`src/rtl/regbank_dump_sequencer.sv`:
```
// ---------------------------------------------------------------------------
// regbank_dump_sequencer
//
// Debug-side controller that dumps the whole CPU register file over the UART.
// On a start request it stalls the pipeline and waits for the drain
// acknowledge. It then sends a sync header byte and walks every register
// address through read port A of the register bank, streaming each word to
// the UART transmitter most significant byte first. A one-cycle done pulse
// closes the dump and releases the pipeline.
//
// Ports
//   clk          system clock
//   rst          asynchronous active-high reset, drops any dump in flight
//   i_start      dump request, only looked at while idle
//   i_stall_ack  pipeline drained and halted (level)
//   i_rd_data    register bank read port A data (o_reg_A)
//   i_tx_ready   UART TX can accept a byte this cycle
//   o_stall_req  pipeline stall request, high from WAIT_ACK through DONE
//   o_rd_sel     debug owns the read-port-A address mux
//   o_rd_dir     read-port-A address
//   o_tx_data    byte offered to the UART TX
//   o_tx_valid   o_tx_data is valid
//   o_busy       high in every state except IDLE
//   o_done       one-cycle pulse when the dump has completed
// ---------------------------------------------------------------------------
module regbank_dump_sequencer #(
    parameter int         SIZE          = 32,
    parameter int         NUM_REGISTERS = 32,
    parameter int         SIZE_REG_DIR  = $clog2(NUM_REGISTERS),
    parameter logic [7:0] HEADER        = 8'hA5
) (
    input  logic                    clk,
    input  logic                    rst,
    input  logic                    i_start,
    input  logic                    i_stall_ack,
    input  logic [SIZE-1:0]         i_rd_data,
    input  logic                    i_tx_ready,
    output logic                    o_stall_req,
    output logic                    o_rd_sel,
    output logic [SIZE_REG_DIR-1:0] o_rd_dir,
    output logic [7:0]              o_tx_data,
    output logic                    o_tx_valid,
    output logic                    o_busy,
    output logic                    o_done
);

    localparam int NUM_BYTES = SIZE / 8;
    localparam int CNT_W     = (NUM_BYTES > 1) ? $clog2(NUM_BYTES) : 1;

    localparam logic [CNT_W-1:0]        LAST_BYTE = CNT_W'(NUM_BYTES - 1);
    localparam logic [SIZE_REG_DIR-1:0] LAST_REG  = SIZE_REG_DIR'(NUM_REGISTERS - 1);

    typedef enum logic [2:0] {
        ST_IDLE,
        ST_WAIT_ACK,
        ST_HDR,
        ST_ADDR,
        ST_LATCH,
        ST_SEND,
        ST_DONE
    } state_t;

    state_t                  r_state;
    logic [SIZE_REG_DIR-1:0] r_index;
    logic [CNT_W-1:0]        r_count;
    logic [SIZE-1:0]         r_latch;
    logic                    r_stall_req;
    logic                    r_rd_sel;
    logic [7:0]              r_tx_data;
    logic                    r_tx_valid;
    logic                    r_busy;
    logic                    r_done;

    logic                    w_tx_handshake;
    logic                    w_last_byte;
    logic                    w_last_reg;
    logic [CNT_W:0]          w_count_inc;
    logic [SIZE-1:0]         w_shifted;
    logic [7:0]              w_next_byte;

    // A byte leaves only when the offered byte meets a ready UART at the edge.
    // The next byte of the latched word is picked by shifting the word left by
    // the byte position that follows the current one; the extra count bit
    // keeps the position from wrapping before it is scaled to a bit offset.
    assign w_tx_handshake = r_tx_valid & i_tx_ready;
    assign w_last_byte    = (r_count == LAST_BYTE);
    assign w_last_reg     = (r_index == LAST_REG);
    assign w_count_inc    = {1'b0, r_count} + 1'b1;
    assign w_shifted      = r_latch << {w_count_inc, 3'b000};
    assign w_next_byte    = w_shifted[SIZE-1 -: 8];

    // Dump sequencer. All outputs are registers that are loaded on the same
    // edge that enters the state they belong to, so every output is already
    // correct in the first cycle of its state. The address register doubles
    // as o_rd_dir, which keeps the address steady through ADDR, LATCH and
    // SEND. The bank refreshes port A on the falling edge inside ADDR, so the
    // word is safely captured on the edge that leaves LATCH, and the first
    // byte is loaded straight from the bank data on that same edge.
    always_ff @(posedge clk or posedge rst) begin
        if (rst) begin
            r_state     <= ST_IDLE;
            r_index     <= '0;
            r_count     <= '0;
            r_latch     <= '0;
            r_stall_req <= 1'b0;
            r_rd_sel    <= 1'b0;
            r_tx_data   <= 8'h00;
            r_tx_valid  <= 1'b0;
            r_busy      <= 1'b0;
            r_done      <= 1'b0;
        end else begin
            r_done <= 1'b0;
            case (r_state)
                ST_IDLE: begin
                    if (i_start) begin
                        r_state     <= ST_WAIT_ACK;
                        r_stall_req <= 1'b1;
                        r_busy      <= 1'b1;
                    end
                end

                ST_WAIT_ACK: begin
                    if (i_stall_ack) begin
                        r_state    <= ST_HDR;
                        r_index    <= '0;
                        r_tx_valid <= 1'b1;
                        r_tx_data  <= HEADER;
                    end
                end

                ST_HDR: begin
                    if (w_tx_handshake) begin
                        r_state    <= ST_ADDR;
                        r_tx_valid <= 1'b0;
                        r_rd_sel   <= 1'b1;
                    end
                end

                ST_ADDR: begin
                    r_state <= ST_LATCH;
                end

                ST_LATCH: begin
                    r_state    <= ST_SEND;
                    r_latch    <= i_rd_data;
                    r_count    <= '0;
                    r_tx_valid <= 1'b1;
                    r_tx_data  <= i_rd_data[SIZE-1 -: 8];
                end

                ST_SEND: begin
                    if (w_tx_handshake) begin
                        if (!w_last_byte) begin
                            r_count   <= r_count + 1'b1;
                            r_tx_data <= w_next_byte;
                        end else if (w_last_reg) begin
                            r_state    <= ST_DONE;
                            r_tx_valid <= 1'b0;
                            r_done     <= 1'b1;
                        end else begin
                            r_state    <= ST_ADDR;
                            r_tx_valid <= 1'b0;
                            r_index    <= r_index + 1'b1;
                        end
                    end
                end

                ST_DONE: begin
                    r_state     <= ST_IDLE;
                    r_stall_req <= 1'b0;
                    r_rd_sel    <= 1'b0;
                    r_busy      <= 1'b0;
                    r_index     <= '0;
                end

                default: begin
                    r_state <= ST_IDLE;
                end
            endcase
        end
    end

    // Outputs come straight from their registers.
    assign o_stall_req = r_stall_req;
    assign o_rd_sel    = r_rd_sel;
    assign o_rd_dir    = r_index;
    assign o_tx_data   = r_tx_data;
    assign o_tx_valid  = r_tx_valid;
    assign o_busy      = r_busy;
    assign o_done      = r_done;

endmodule

```
`config.mk`:
```
export PLATFORM = asap7
export DESIGN_NAME = regbank_dump_sequencer
export DESIGN_NICKNAME = d
export VERILOG_FILES = /design/src/rtl/regbank_dump_sequencer.sv
export SDC_FILE = /design/constraint.sdc
export NUM_CORES = 1
export LEC_CHECK = 0
export ABC_AREA = 1
export BUFFER_PORTS_ARGS = -buffer_cell BUFx4_ASAP7_75t_R
export CAP_MARGIN = 0
export CORE_ASPECT_RATIO = 2
export CORE_MARGIN = 1
export CORE_UTILIZATION = 55
export CORNER = WC
export CTS_CLUSTER_SIZE = 14
export DETAILED_ROUTE_END_ITERATION = 6
export PLACE_DENSITY = 0.84
export SLEW_MARGIN = 20
export SYNTH_ARGS = -nofsm -noshare
export SYNTH_HDL_FRONTEND = slang
export SYNTH_SLANG_ARGS = --single-unit
```
`constraint.sdc`:
```
# times in ps, capacitances in fF
create_clock -name clk -period 511 [get_ports clk]
set_input_delay 0 -clock clk [delete_from_list [all_inputs] [get_ports clk]]
set_output_delay 0 -clock clk [all_outputs]
set_load 2 [all_outputs]
```
# Word-level counts from Yosys, hierarchy flattened
# Cells that the tools add are included.
[classes]
add_sub_neg = 3
div_mod_pow = 0
eq_ne = 15
n_mux = 32
mul = 0
reduce_logical = 14
bitwise_logic = 1
shift = 1
order_cmp = 0
[op_table]
columns = ["operator", "count"]
rows = [
  ["$shl 32x6->32", 1],
  ["$mux 8", 3],
  ["$pmux 8 s3", 1],
  ["$mux 5", 4],
  ["$mux 3", 6],
  ["$pmux 3 s6", 1],
  ["$pmux 5 s3", 1],
  ["$reduce_and 5->1", 3],
  ["$ne 2x2->1 const B", 7],
  ["$mux 1", 10],
  ["$eq 3x3->1 const B", 3],
  ["$eq 3x2->1 const B", 2],
  ["$reduce_bool 2->1", 3],
  ["$reduce_bool 3->1", 2],
  ["$add 5x1->5 const B", 1],
  ["$eq 5x5->1 const B", 1],
  ["$mux 2", 2],
  ["$pmux 1 s2", 2],
  ["$pmux 1 s4", 1],
  ["$pmux 2 s2", 1],
  ["$reduce_and 2->1", 2],
  ["$reduce_and 4->1", 1],
  ["$reduce_bool 4->1", 1],
  ["$add 2x1->3 const B", 1],
  ["other kinds (6)", 6],
]
[word_totals]
register_bits = 54
memories = 0
wordCells = 75
mem_bits_rw = 0
input_bits = 37
latch_bits = 0
mem_bits_ro = 0

# Logic depth before layout (Yosys ltp)
# Gate-level depths: netlist (run 1).
[logic_depth]
ltp_word = 5
ltp_mapped = 9

# Worst setup path after synthesis (run 1)
# OpenSTA, ideal clock, no wires.
[synth_timing]
path_kind = "flip-flop to flip-flop"
from = "register r_state[1]"
to = "register r_tx_data[7], in the netlist o_tx_data[7]"
path_stages_with_launch = 10
setup_time_ps = 37.0
setup_slack_ps = 96.0
period_less_slack_ps = 415.0
t_required_ps = 474.0
arrival_ps = 378.0
cell_sequence = "DFFASRHQNx1 BUFx12f INVx6 NOR2x1 NAND2x1 OAI21x1 NOR2x2 BUFx12f NOR2x2 AOI21x1"
[synth_between]
elab_chain_cells = 3
[synth_lines]
columns = ["element", "line_no", "rtl"]
rows = [
  ["start: declaration", "63", "state_t r_state;"],
  ["start signal: assignment", "101", "r_state <= ST_IDLE;"],
  ["start signal: assignment", "116", "r_state <= ST_WAIT_ACK;"],
  ["start signal: assignment", "124", "r_state <= ST_HDR;"],
  ["$eq 3x3->1 / $eq 3x1->1 (equally long branches)", "113", "case (r_state)"],
  ["$ne 2x2->1 (no source line) / $reduce_bool 3->1 (equally long branches)", "n/a", ""],
  ["$reduce_and 4->1 (no source line)", "n/a", ""],
  ["end signal: assignment", "148", "r_tx_data <= i_rd_data[SIZE-1 -: 8];"],
  ["end signal: assignment", "155", "r_tx_data <= w_next_byte;"],
  ["end: declaration", "69", "logic [7:0] r_tx_data;"],
]
# Parallel ways exist; a longest one is shown, timed or not.
# A chain may end at the register's enable or synchronous reset.

# Final worst setup path (run 1)
[layout_timing]
from = "register r_state[1]"
to = "register r_tx_data[3], in the netlist o_tx_data[3]"
# Same word-level chain as after synthesis.

==> summary.md, run 1 <==
| Metric | Value |
|---|---|
| RSZ-0062 raised after global routing | false |
| Max Slew Vio Count | 0 |
| Total grt overflow | 0 |
| Core Box Area | 71.2 um2 |
| Max Cap Viol | 0 |
| Slew margin rel. | 0.275 |
| Post-CTS sizing | 0 |
| First-pass GRT wire length | 1.40 mm |
| Synth cell types | 30 |
| Total length of routed M4 wires | 60 um |
| DIE AREA | 113 um2 |
| Die X | 8.05 um |
| Register area share after synthesis | 0.434 |
| Drt via density | 5.73 |
| Crit-path cells | NAND3x2 > INVx1 > AO21x1 > NOR2x2 > NOR2x1 > AOI21x1 |
| Final wirelength | 814 um |
| Setup TNS | 0 ps |
| CTS Sinks | 46 |
| Initial drt markers | 47 |
| Nets | 482 |
| CTS Hold Buffers Added | 55 |
| Final Hold Viols | 0 |
| Slew @ Worst Pin | 232 ps |
| Dpl cells | 471 |
| HPWL after DPL | 594 um |
| Critical Path AT | 541 ps |
| CTS Root Cell | BUFx4 |
| Critical path's top delay family | simple AND/OR/NAND/NOR gates |
| Asr flop ratio synth | 1.00 |
| Max Freq | 2040 MHz |
| Final ANT Viol Nets | 0 |
| Setup slack, reg-to-reg | 22 ps |
| Most frequent cells in the layout | BUFx2, BUFx4, NOR2x1 |
| Longest Clk Path Bufs | 2 |
| CTS tree | built |
| Finished Layout Cells | 533 |
| #FFs+latches synth | 46 |
| Yosys warns | 1 |
| H-Tree Depth | 2 |
| Status | complete, no violations |
| Worst skew pair latency | 82 ps |
| M3 WL | 489 um |
| Share of layout cells above drive strength 1 | 0.344 |
| Top_reg_cell synth | DFFASRHQNx1 |
| Top-Level Pins | 55 |
| R2R Path End | o_tx_data[3] |
| Reg2Reg Depth | 6 |
| Wl on M2 | 237 um |
| Critical path class | reg2reg |
| Maximum number of pins on one net before global-route repair | 36 |
| VDD IR max | 2040 uV |
| TritonRoute pass-1 iters | 2 |
| Die span in y | 14.1 um |
| Placer congestion estimate | 0.503 |
| CP Launch Type | flip-flop |
| Residual DRC count | 0 |
| Row count | 44 |
| Syn avg cell area | 0.141 um2 |
| Initial core utilization | 0.565 |
| Mapped Area | 40.2 um2 |
| CTS buffer count | 5 |
| Critical path capture point type | flip-flop |
| Diode count | 0 |
| GRT Util Overall | 0.0954 |
| Period minus WS final | 489 ps |
| Filler Cells Inserted | 354 |
| Critical Path RT | 563 ps |
| Most common cell after layout, fill and taps aside | BUFx2 |
| Clock Pin Slew Worst Setup and Hold Paths | 37 ps |
| Vias in the first global route | 3051 |
| Average wire per standard cell | 1.53 um |
| Leakage | 542 nW |
| Period Utilization, post-route | 0.957 |
| Slowest stage delay, CP | 143 ps |
| Clk_skew | 4.85 ps |
| Worst min path class | in2async |
| Power Density | 8490 nW/um2 |
| Via count | 3056 |
| R2r startpoint | r_state[1] |
| CP max FO | 14 |
| Area grow syn2layout | 34.7% |
| CP Depth | 6 |
| Crit path launch | r_state[1] |
| Critical Path Slowest Stage Cell | DFFASRHQNx1 |
| I/O Buffers | 54 |
| Gate Count Post-Synth | 286 |
| Bufs and invs on worst path | 1 |
| Worst Setup EP | o_tx_data[3] |
| # setup viols final | 0 |
| Post-CTS setup buffer count | 0 |
[power breakdown]
part	total, mW	internal (mW)	switching (mW)
sequential	0.162	0.132	0.0303
clock	0.0417	0.0162	0.0255
combinational	0.256	0.111	0.144
[synth_stat cells (2+ instances only)]
master       number  area share
AND4x1            2      0.0051
OR3x1             2      0.0044
OAI22x1           3       0.011
AOI21x1          21       0.061
NAND2x1          19       0.041
BUFx12f           3       0.020
AND3x1            5       0.011
AND2x2            8       0.017
OA21x2            2      0.0051
DFFASRHQNx1      46        0.43
AO21x1           36       0.078
NOR2x2            4       0.015
OAI21x1          14       0.041
NOR3x1            4       0.016
NOR2x1           47        0.10
BUFx2             8       0.015
OA22x2            2      0.0073
AO22x1            3      0.0098
INVx8             2      0.0073
INVx1            38       0.041
NAND3x1           6       0.024
OA211x2           3      0.0087
[final cells by class]
cell class	count	area (um2)	area share
tie cells	46	2.01	0.0371
repair buffers	120	10.3	0.191
well taps	88	2.57	0.0474
multi-input cells	184	19.0	0.351
flip-flops and latches	46	17.4	0.322
clock inverters	1	0.0875	0.00162
inverters	42	2.14	0.0396
clock buffers	6	0.583	0.0108
[worst min path at each step]
stage                               to  cells after the start  slack [ps]          start
after floorplan            r_latch[23]                      1          11  i_rd_data[23]
after global placement      r_latch[7]                      2          48   i_rd_data[7]
after detailed placement    r_latch[3]                      2          48   i_rd_data[3]
after CTS                       o_busy                      4           3        i_start
after global routing            o_busy                      4           3        i_start
final                     o_tx_data[3]                      3           2            rst
[layer usage]
metal  vias to the layer above  global-route usage  share of wire
M1                        1190                   -              -
M2                        1667               0.168           0.29
M3                         168               0.236           0.60
M4                          31              0.0216          0.074
M5                           0              0.0308          0.033
M6                           0                   0              0
M7                           -                   0              0
[flip-flops by register name, indices dropped and copies added, names as in the netlist]
signal      cells
r_latch        24
o_tx_data       8
o_rd_dir        5
r_state         3
r_count         2
o_busy          1
o_done          1
o_rd_sel        1
o_tx_valid      1
[kinds of logic (layout without fill, tap and decap cells)]
kind of cell | count (synthesis) | after routing | synth area share
AOI/OAI and AO/OA | 85 | 85 | 0.226
buffers and inverters | 55 | 169 | 0.0928
DFF | 46 | 46 | 0.434
other | 1 | 46 | 0.00109
and+or+nand+nor | 99 | 99 | 0.247
[worst register-to-register path: cells and delay by family, from the launching register on]
family | cells | stage delay [ps]
flops | 1 | 143
compound gates | 2 | 79
buf+inv | 1 | 52
simple gates | 3 | 185
[metrics by stage]
step           instance area [um2]  utilization  setup WS (ps)  hold slack [ps]  total power, mW
6_report                      54.2        0.761           21.8             1.68            0.460
5_1_grt                       54.2        0.761           9.46             2.92            0.478
4_1_cts                       54.2        0.761           24.8             2.79            0.458
3_5_place_dp                  49.5        0.695           28.3             48.4            0.412
3_3_place_gp                  49.5        0.695           39.4             48.0            0.407
2_1_floorplan                 42.2            -           96.0             10.6            0.380
Power figures use the tool's default switching activity.
==> run 2: changes to the inputs <==
--- a/config.mk
+++ b/config.mk
@@ -8,13 +8,15 @@
 export ABC_AREA = 1
 export BUFFER_PORTS_ARGS = -buffer_cell BUFx4_ASAP7_75t_R
 export CAP_MARGIN = 0
+export CELL_PAD_IN_SITES_DETAIL_PLACEMENT = 1
+export CELL_PAD_IN_SITES_GLOBAL_PLACEMENT = 1
 export CORE_ASPECT_RATIO = 2
 export CORE_MARGIN = 1
-export CORE_UTILIZATION = 55
+export CORE_UTILIZATION = 45
 export CORNER = WC
 export CTS_CLUSTER_SIZE = 14
 export DETAILED_ROUTE_END_ITERATION = 6
-export PLACE_DENSITY = 0.84
+export PLACE_DENSITY = 0.85
 export SLEW_MARGIN = 20
 export SYNTH_ARGS = -nofsm -noshare
 export SYNTH_HDL_FRONTEND = slang
==> run 2 against run 1 <==
Net effect: total power up 3.6%; global-route usage up 0.28 points; first-iteration DRC count down 83%; register-to-register slack better by 8 ps; critical path depth up 1; setup slack better by 7.9 ps; fmax up 1.6%; sequential power about the same; largest power group unchanged; highest routed layer unchanged.
==> summary.md, run 2 (synthesis results as in run 1) <==
| Metric | Value |
|---|---|
| CTS buffer count | 5 |
| H-Tree Depth | 2 |
| GRT Util Overall | 0.0983 |
| Row count | 49 |
| Maximum number of pins on one net before global-route repair | 30 |
| Status | complete, no violations |
| Post-CTS sizing | 0 |
| Diode count | 0 |
| Core Box Area | 87.9 um2 |
| Critical path capture point type | flip-flop |
| Leakage | 554 nW |
| Share of layout cells above drive strength 1 | 0.351 |
| Top layer in use | M5 |
| Setup slack, reg-to-reg | 30 ps |
| CTS Sinks | 46 |
| I/O Buffers | 54 |
| Nets | 486 |
| Total length of routed M4 wires | 48 um |
| Period Utilization, post-route | 0.942 |
| M3 WL | 615 um |
| Filler Cells Inserted | 684 |
| Slew @ Worst Pin | 204 ps |
| Vias in the first global route | 3267 |
| Max Freq | 2080 MHz |
| Setup TNS | 0 ps |
| RSZ-0062 raised after global routing | false |
| Most frequent cells in the layout | BUFx2, BUFx4, NOR2x1 |
| Average wire per standard cell | 1.84 um |
| Final ANT Viol Nets | 0 |
| CP Launch Type | flip-flop |
| DIE AREA | 133 um2 |
| HPWL after DPL | 674 um |
| Via count | 3120 |
| CTS tree | built |
| CTS Root Cell | BUFx4 |
| Clock Pin Slew Worst Setup and Hold Paths | 42 ps |
| Worst skew pair latency | 85 ps |
| Initial drt markers | 8 |
| TritonRoute pass-1 iters | 2 |
| Clk_skew | 5.58 ps |
| Max Cap Viol | 0 |
| Final wirelength | 1.01 mm |
| Total grt overflow | 0 |
| Top-Level Pins | 55 |
| CP max FO | 15 |
| Most flops, register | r_latch |
| Slew margin rel. | 0.364 |
| Residual DRC count | 0 |
| Die span in y | 15.4 um |
| Wl on M2 | 309 um |
| Final Power | 0.476 mW |
| # setup viols final | 0 |
| Longest Clk Path Bufs | 2 |
| Area grow syn2layout | 36.9% |
| Die X | 8.68 um |
| Critical path class | reg2reg |
| Drt via density | 5.69 |
| Initial core utilization | 0.458 |
| Power Density | 8650 nW/um2 |
| VDD IR max | 2140 uV |
| Critical Path AT | 535 ps |
| Period minus WS final | 481 ps |
| Max reg flops | 24 |
| Placer congestion estimate | 0.512 |
| Worst min path class | in2reg |
| First-pass GRT wire length | 1.63 mm |
| Most common cell after layout, fill and taps aside | BUFx2 |
| Final Hold Viols | 0 |
| Critical Path RT | 565 ps |
| Max Slew Vio Count | 0 |
-- run 2: cell count changes in the layout (fill, tap and decap cells not counted) --
cell / before / now
BUFx6f: 0 / 1
BUFx10: 0 / 1
BUFx2: 66 / 68
INVx4: 1 / 0
INVx6: 1 / 2
INVx3: 0 / 1
-- run 2: critical path, stage by stage (launching register included) --
cell and delay, ps:
DFFASRHQNx1 144, INVx6 28, NOR2x1 32, NAND2x1 36
OAI21x1 52, NOR2x2 85, NOR2x1 44, AOI21x1 25
-- run 2: routing by layer --
metal / track usage / vias to the layer above
M1: - / 1199
M2: 0.162 / 1752
M3: 0.256 / 131
M4: 0.0211 / 38
M5: 0.0287 / 0
M6: 0 / 0
M7: 0 / -
-- run 2: where the power goes --
group	total [mW]	internal [mW]	switching (mW)	leakage, nW
combinational	0.262	0.112	0.149	430
clock	0.0513	0.0222	0.0291	15.7
sequential	0.163	0.131	0.0315	108
total	0.476	0.266	0.210	554
-- run 2: layout make-up --
type / instances / area (um2) / share of cell area
sequential: 46 / 17.4 / 0.317
inverter: 42 / 2.14 / 0.0389
clock buffer: 6 / 0.714 / 0.0130
multi-input combinational: 184 / 19.0 / 0.345
tie: 46 / 2.01 / 0.0365
timing repair buffer: 124 / 10.7 / 0.194
clock inverter: 2 / 0.190 / 0.00344
tap: 98 / 2.86 / 0.0519
-- run 2: repair_timing --
item                      CTS  global route
hold buffers               57             2
hold endpoints to repair   59             2
setup buffers               0             0
-- run 2: stage by stage --
stage,utilization,cells,hold slack [ps],area [um2],setup WS [ps]
global placement,0.567,481,48.0,49.8,47.2
CTS,0.625,546,3.03,54.9,31.8
global route,0.627,548,0.802,55.1,17.1
finish,0.627,548,3.70,55.1,29.7
floorplan,-,331,10.6,42.2,96.0
detailed placement,0.567,481,48.6,49.8,38.4
-- run 2: final timing paths --
| check | startpoint | depth (start not counted) | end |
|---|---|---|---|
| setup / recovery | r_state[1] | 7 | o_tx_data[3] |
| hold / removal | i_rd_data[27] | 5 | o_tx_data[3] |
| setup reg to reg | r_state[1] | 7 | o_tx_data[3] |
| hold reg to reg | o_rd_dir[4] | 1 | o_rd_dir[4] |
| max in group asynchronous | rst | 5 | o_tx_data[3] |
| min in group asynchronous | rst | 4 | r_latch[10] |
==> run 3: changes to the inputs <==
--- a/config.mk
+++ b/config.mk
@@ -5,18 +5,17 @@
 export SDC_FILE = /design/constraint.sdc
 export NUM_CORES = 1
 export LEC_CHECK = 0
-export ABC_AREA = 1
 export BUFFER_PORTS_ARGS = -buffer_cell BUFx4_ASAP7_75t_R
 export CAP_MARGIN = 0
 export CELL_PAD_IN_SITES_DETAIL_PLACEMENT = 1
 export CELL_PAD_IN_SITES_GLOBAL_PLACEMENT = 1
 export CORE_ASPECT_RATIO = 2
 export CORE_MARGIN = 1
-export CORE_UTILIZATION = 45
+export CORE_UTILIZATION = 44
 export CORNER = WC
 export CTS_CLUSTER_SIZE = 14
 export DETAILED_ROUTE_END_ITERATION = 6
-export PLACE_DENSITY = 0.85
+export PLACE_DENSITY = 0.84
 export SLEW_MARGIN = 20
 export SYNTH_ARGS = -nofsm -noshare
 export SYNTH_HDL_FRONTEND = slang
==> run 3 against run 2 <==
Net effect: combinational power down 7%; design area down 7.2%; non-clock buffer count down 10; synthesized cell count down 9.8%; flip-flop and latch count unchanged; utilization about the same; highest routed layer unchanged.
==> summary.md, run 3 <==
| Metric | Value |
|---|---|
| Max Slew Vio Count | 0 |
| M2 GRT Util | 0.166 |
| Most flops, register | r_latch |
| # setup viols final | 0 |
| Vias in the first global route | 3143 |
| VDD IR max | 2320 uV |
| M4 Use GR | 0.0240 |
| Final Hold Viols | 0 |
| Core Box Area | 81.5 um2 |
| Slew @ Worst Pin | 171 ps |
| Diode count | 0 |
| Area grow syn2layout | 38.1% |
| Via count | 2998 |
| Power Density | 8740 nW/um2 |
| Critical path class | reg2reg |
| Yosys warns | 1 |
| HPWL after DPL | 678 um |
| Yosys top cell area share | 0.471 |
| Critical path capture point type | flip-flop |
| Dominant cell type by area after synthesis | DFFASRHQNx1 |
| Total grt overflow | 0 |
| CTS tree | built |
| Initial drt markers | 55 |
| Worst skew pair latency | 82 ps |
| Reg2Reg Depth | 5 |
| RSZ-0062 raised after global routing | false |
| Slew margin rel. | 0.466 |
| Mapped Area | 37.0 um2 |
| Critical Path RT | 589 ps |
| Die X | 8.48 um |
| Gr busiest metal | M3 |
| Period minus WS final | 450 ps |
| Synth cell types | 30 |
| Top_reg_cell synth | DFFASRHQNx1 |
| Drt via density | 5.98 |
| #FFs+latches synth | 46 |
| Max Freq | 2220 MHz |
| Dpl ws | 69.9 ps |
| Final wirelength | 943 um |
| Clock Pin Slew Worst Setup and Hold Paths | 37 ps |
| Final ANT Viol Nets | 0 |
| Average wire per standard cell | 1.88 um |
| Comb pwr share | 0.544 |
| Nets | 444 |
| Part of the power in registers | 0.363 |
| CTS buffer count | 5 |
| Asr flop ratio synth | 1.00 |
| Longest Clk Path Bufs | 2 |
| Syn avg cell area | 0.143 um2 |
| Critical Path AT | 528 ps |
| Residual DRC count | 0 |
| Clock power frac | 0.093 |
| CTS Sinks | 46 |
| Top cells by count, synth | DFFASRHQNx1, OA21x2, NAND2x1 |
| Share of layout cells above drive strength 1 | 0.437 |
| Leakage | 504 nW |
| Worst min path class | in2reg |
| Count leader, synth | DFFASRHQNx1 |
| Switching Share | 0.376 |
| PnR worst setup slack | 60.8 ps |
| TritonRoute pass-1 iters | 4 |
| Row count | 47 |
| Period Utilization, post-route | 0.881 |
| Most common cell after layout, fill and taps aside | BUFx4 |
| Post-CTS sizing | 0 |
| Synth top area cells | DFFASRHQNx1, OA21x2, NAND2x1 |
| First-pass GRT wire length | 1.51 mm |
| I/O Buffers | 54 |
| GRT Util Overall | 0.0956 |
| Gate Count Post-Synth | 258 |
| Status | complete, no violations |
| Register area share after synthesis | 0.471 |
| Maximum number of pins on one net before global-route repair | 39 |
| Net Switching | 0.168 mW |
| Top-Level Pins | 55 |
| Max reg flops | 24 |
| CP Launch Type | flip-flop |
| M3 Use GR | 0.230 |
| Internal power | 0.278 mW |
| CTS Root Cell | BUFx4 |
| Clk_skew | 5.17 ps |
| CP max FO | 9 |
| Die span in y | 15.0 um |
| Max Cap Viol | 0 |
| Hold depth | 4 |
| H-Tree Depth | 2 |
| Setup TNS | 0 ps |
| Initial core utilization | 0.454 |
| Placer congestion estimate | 0.530 |
| Most frequent cells in the layout | BUFx4, BUFx2, DFFASRHQNx1, TIEHIx1, OA21x2 |
| DIE AREA | 127 um2 |
==> run 3: cell types whose count changed after synthesis, moves of 5 or more <==
cell,before,now
OR3x1,2,14
AO21x1,36,12
OA21x2,2,37
NOR2x1,47,7
OR4x1,0,5
AND2x2,8,3
NAND2x1,19,35
AOI21x1,21,2
AO32x1,0,5
AO221x1,0,11
NAND3x1,6,0
OAI21x1,14,3
INVx1,38,29
==> run 3: metrics by stage <==
step | cells | area [um2] | hold WS, ps | util | total power [mW]
6_report | 501 | 51.1 | 4.57 | 0.626 | 0.447
5_1_grt | 501 | 51.1 | 1.82 | 0.626 | 0.462
4_1_cts | 497 | 50.6 | 2.46 | 0.620 | 0.443
3_5_place_dp | 442 | 46.4 | 52.2 | 0.569 | 0.398
3_3_place_gp | 442 | 46.4 | 51.8 | 0.569 | 0.394
2_1_floorplan | 303 | 39.0 | 14.8 | - | 0.359
==> run 3: layout make-up <==
class	instances	area, um2
Tap cell	94	2.74
Multi-Input combinational cell	163	16.5
Sequential cell	46	17.4
Inverter	31	1.49
Tie cell	46	2.01
Clock buffer	7	0.656
Fill cell	643	30.5
Timing Repair Buffer	114	10.2
==> run 3: path summary, 6_finish.rpt <==
kind | from | to | slack, ps
hold / removal | i_tx_ready | o_done | 5
setup / recovery | r_state[0] | o_tx_data[0] | 61
min in group asynchronous | rst | o_done | 18
setup reg to reg | r_state[0] | o_tx_data[0] | 61
max in group asynchronous | rst | r_state[1] | 304
hold reg to reg | o_rd_dir[4] | o_rd_dir[4] | 91
==> run 3: cells by family after synthesis <==
| family | share of synthesized area |
|---|---|
| flops | 0.471 |
| simple gates | 0.209 |
| compound gates | 0.237 |
| buf+inv | 0.0816 |
| other cells | 0.00118 |
==> run 3: repair_timing <==
action,in CTS,in global routing
hold buffers,48,2
setup buffers,0,0
hold endpoints to repair,65,10
==> run 3: layer usage <==
metal	part of all wire	wire (um)
M2	0.29	277
M3	0.59	559
M4	0.065	61
M5	0.047	44
M6	0	0
M7	0	0
==> run 3: power groups by stage <==
stage | clock network, mW | registers, mW | logic (mW)
floorplan | 0 | 0.156 | 0.202
global placement | 0 | 0.163 | 0.231
detailed placement | 0 | 0.164 | 0.234
finish | 0.0414 | 0.162 | 0.243
CTS | 0.0418 | 0.162 | 0.240
global route | 0.0445 | 0.164 | 0.254
==> run 3: critical path: stages (launching register included) <==
cell         delay (ps)
DFFASRHQNx1         160
INVx8                34
OA211x2              70
OR4x1                89
AO221x1              61
OA21x2               29
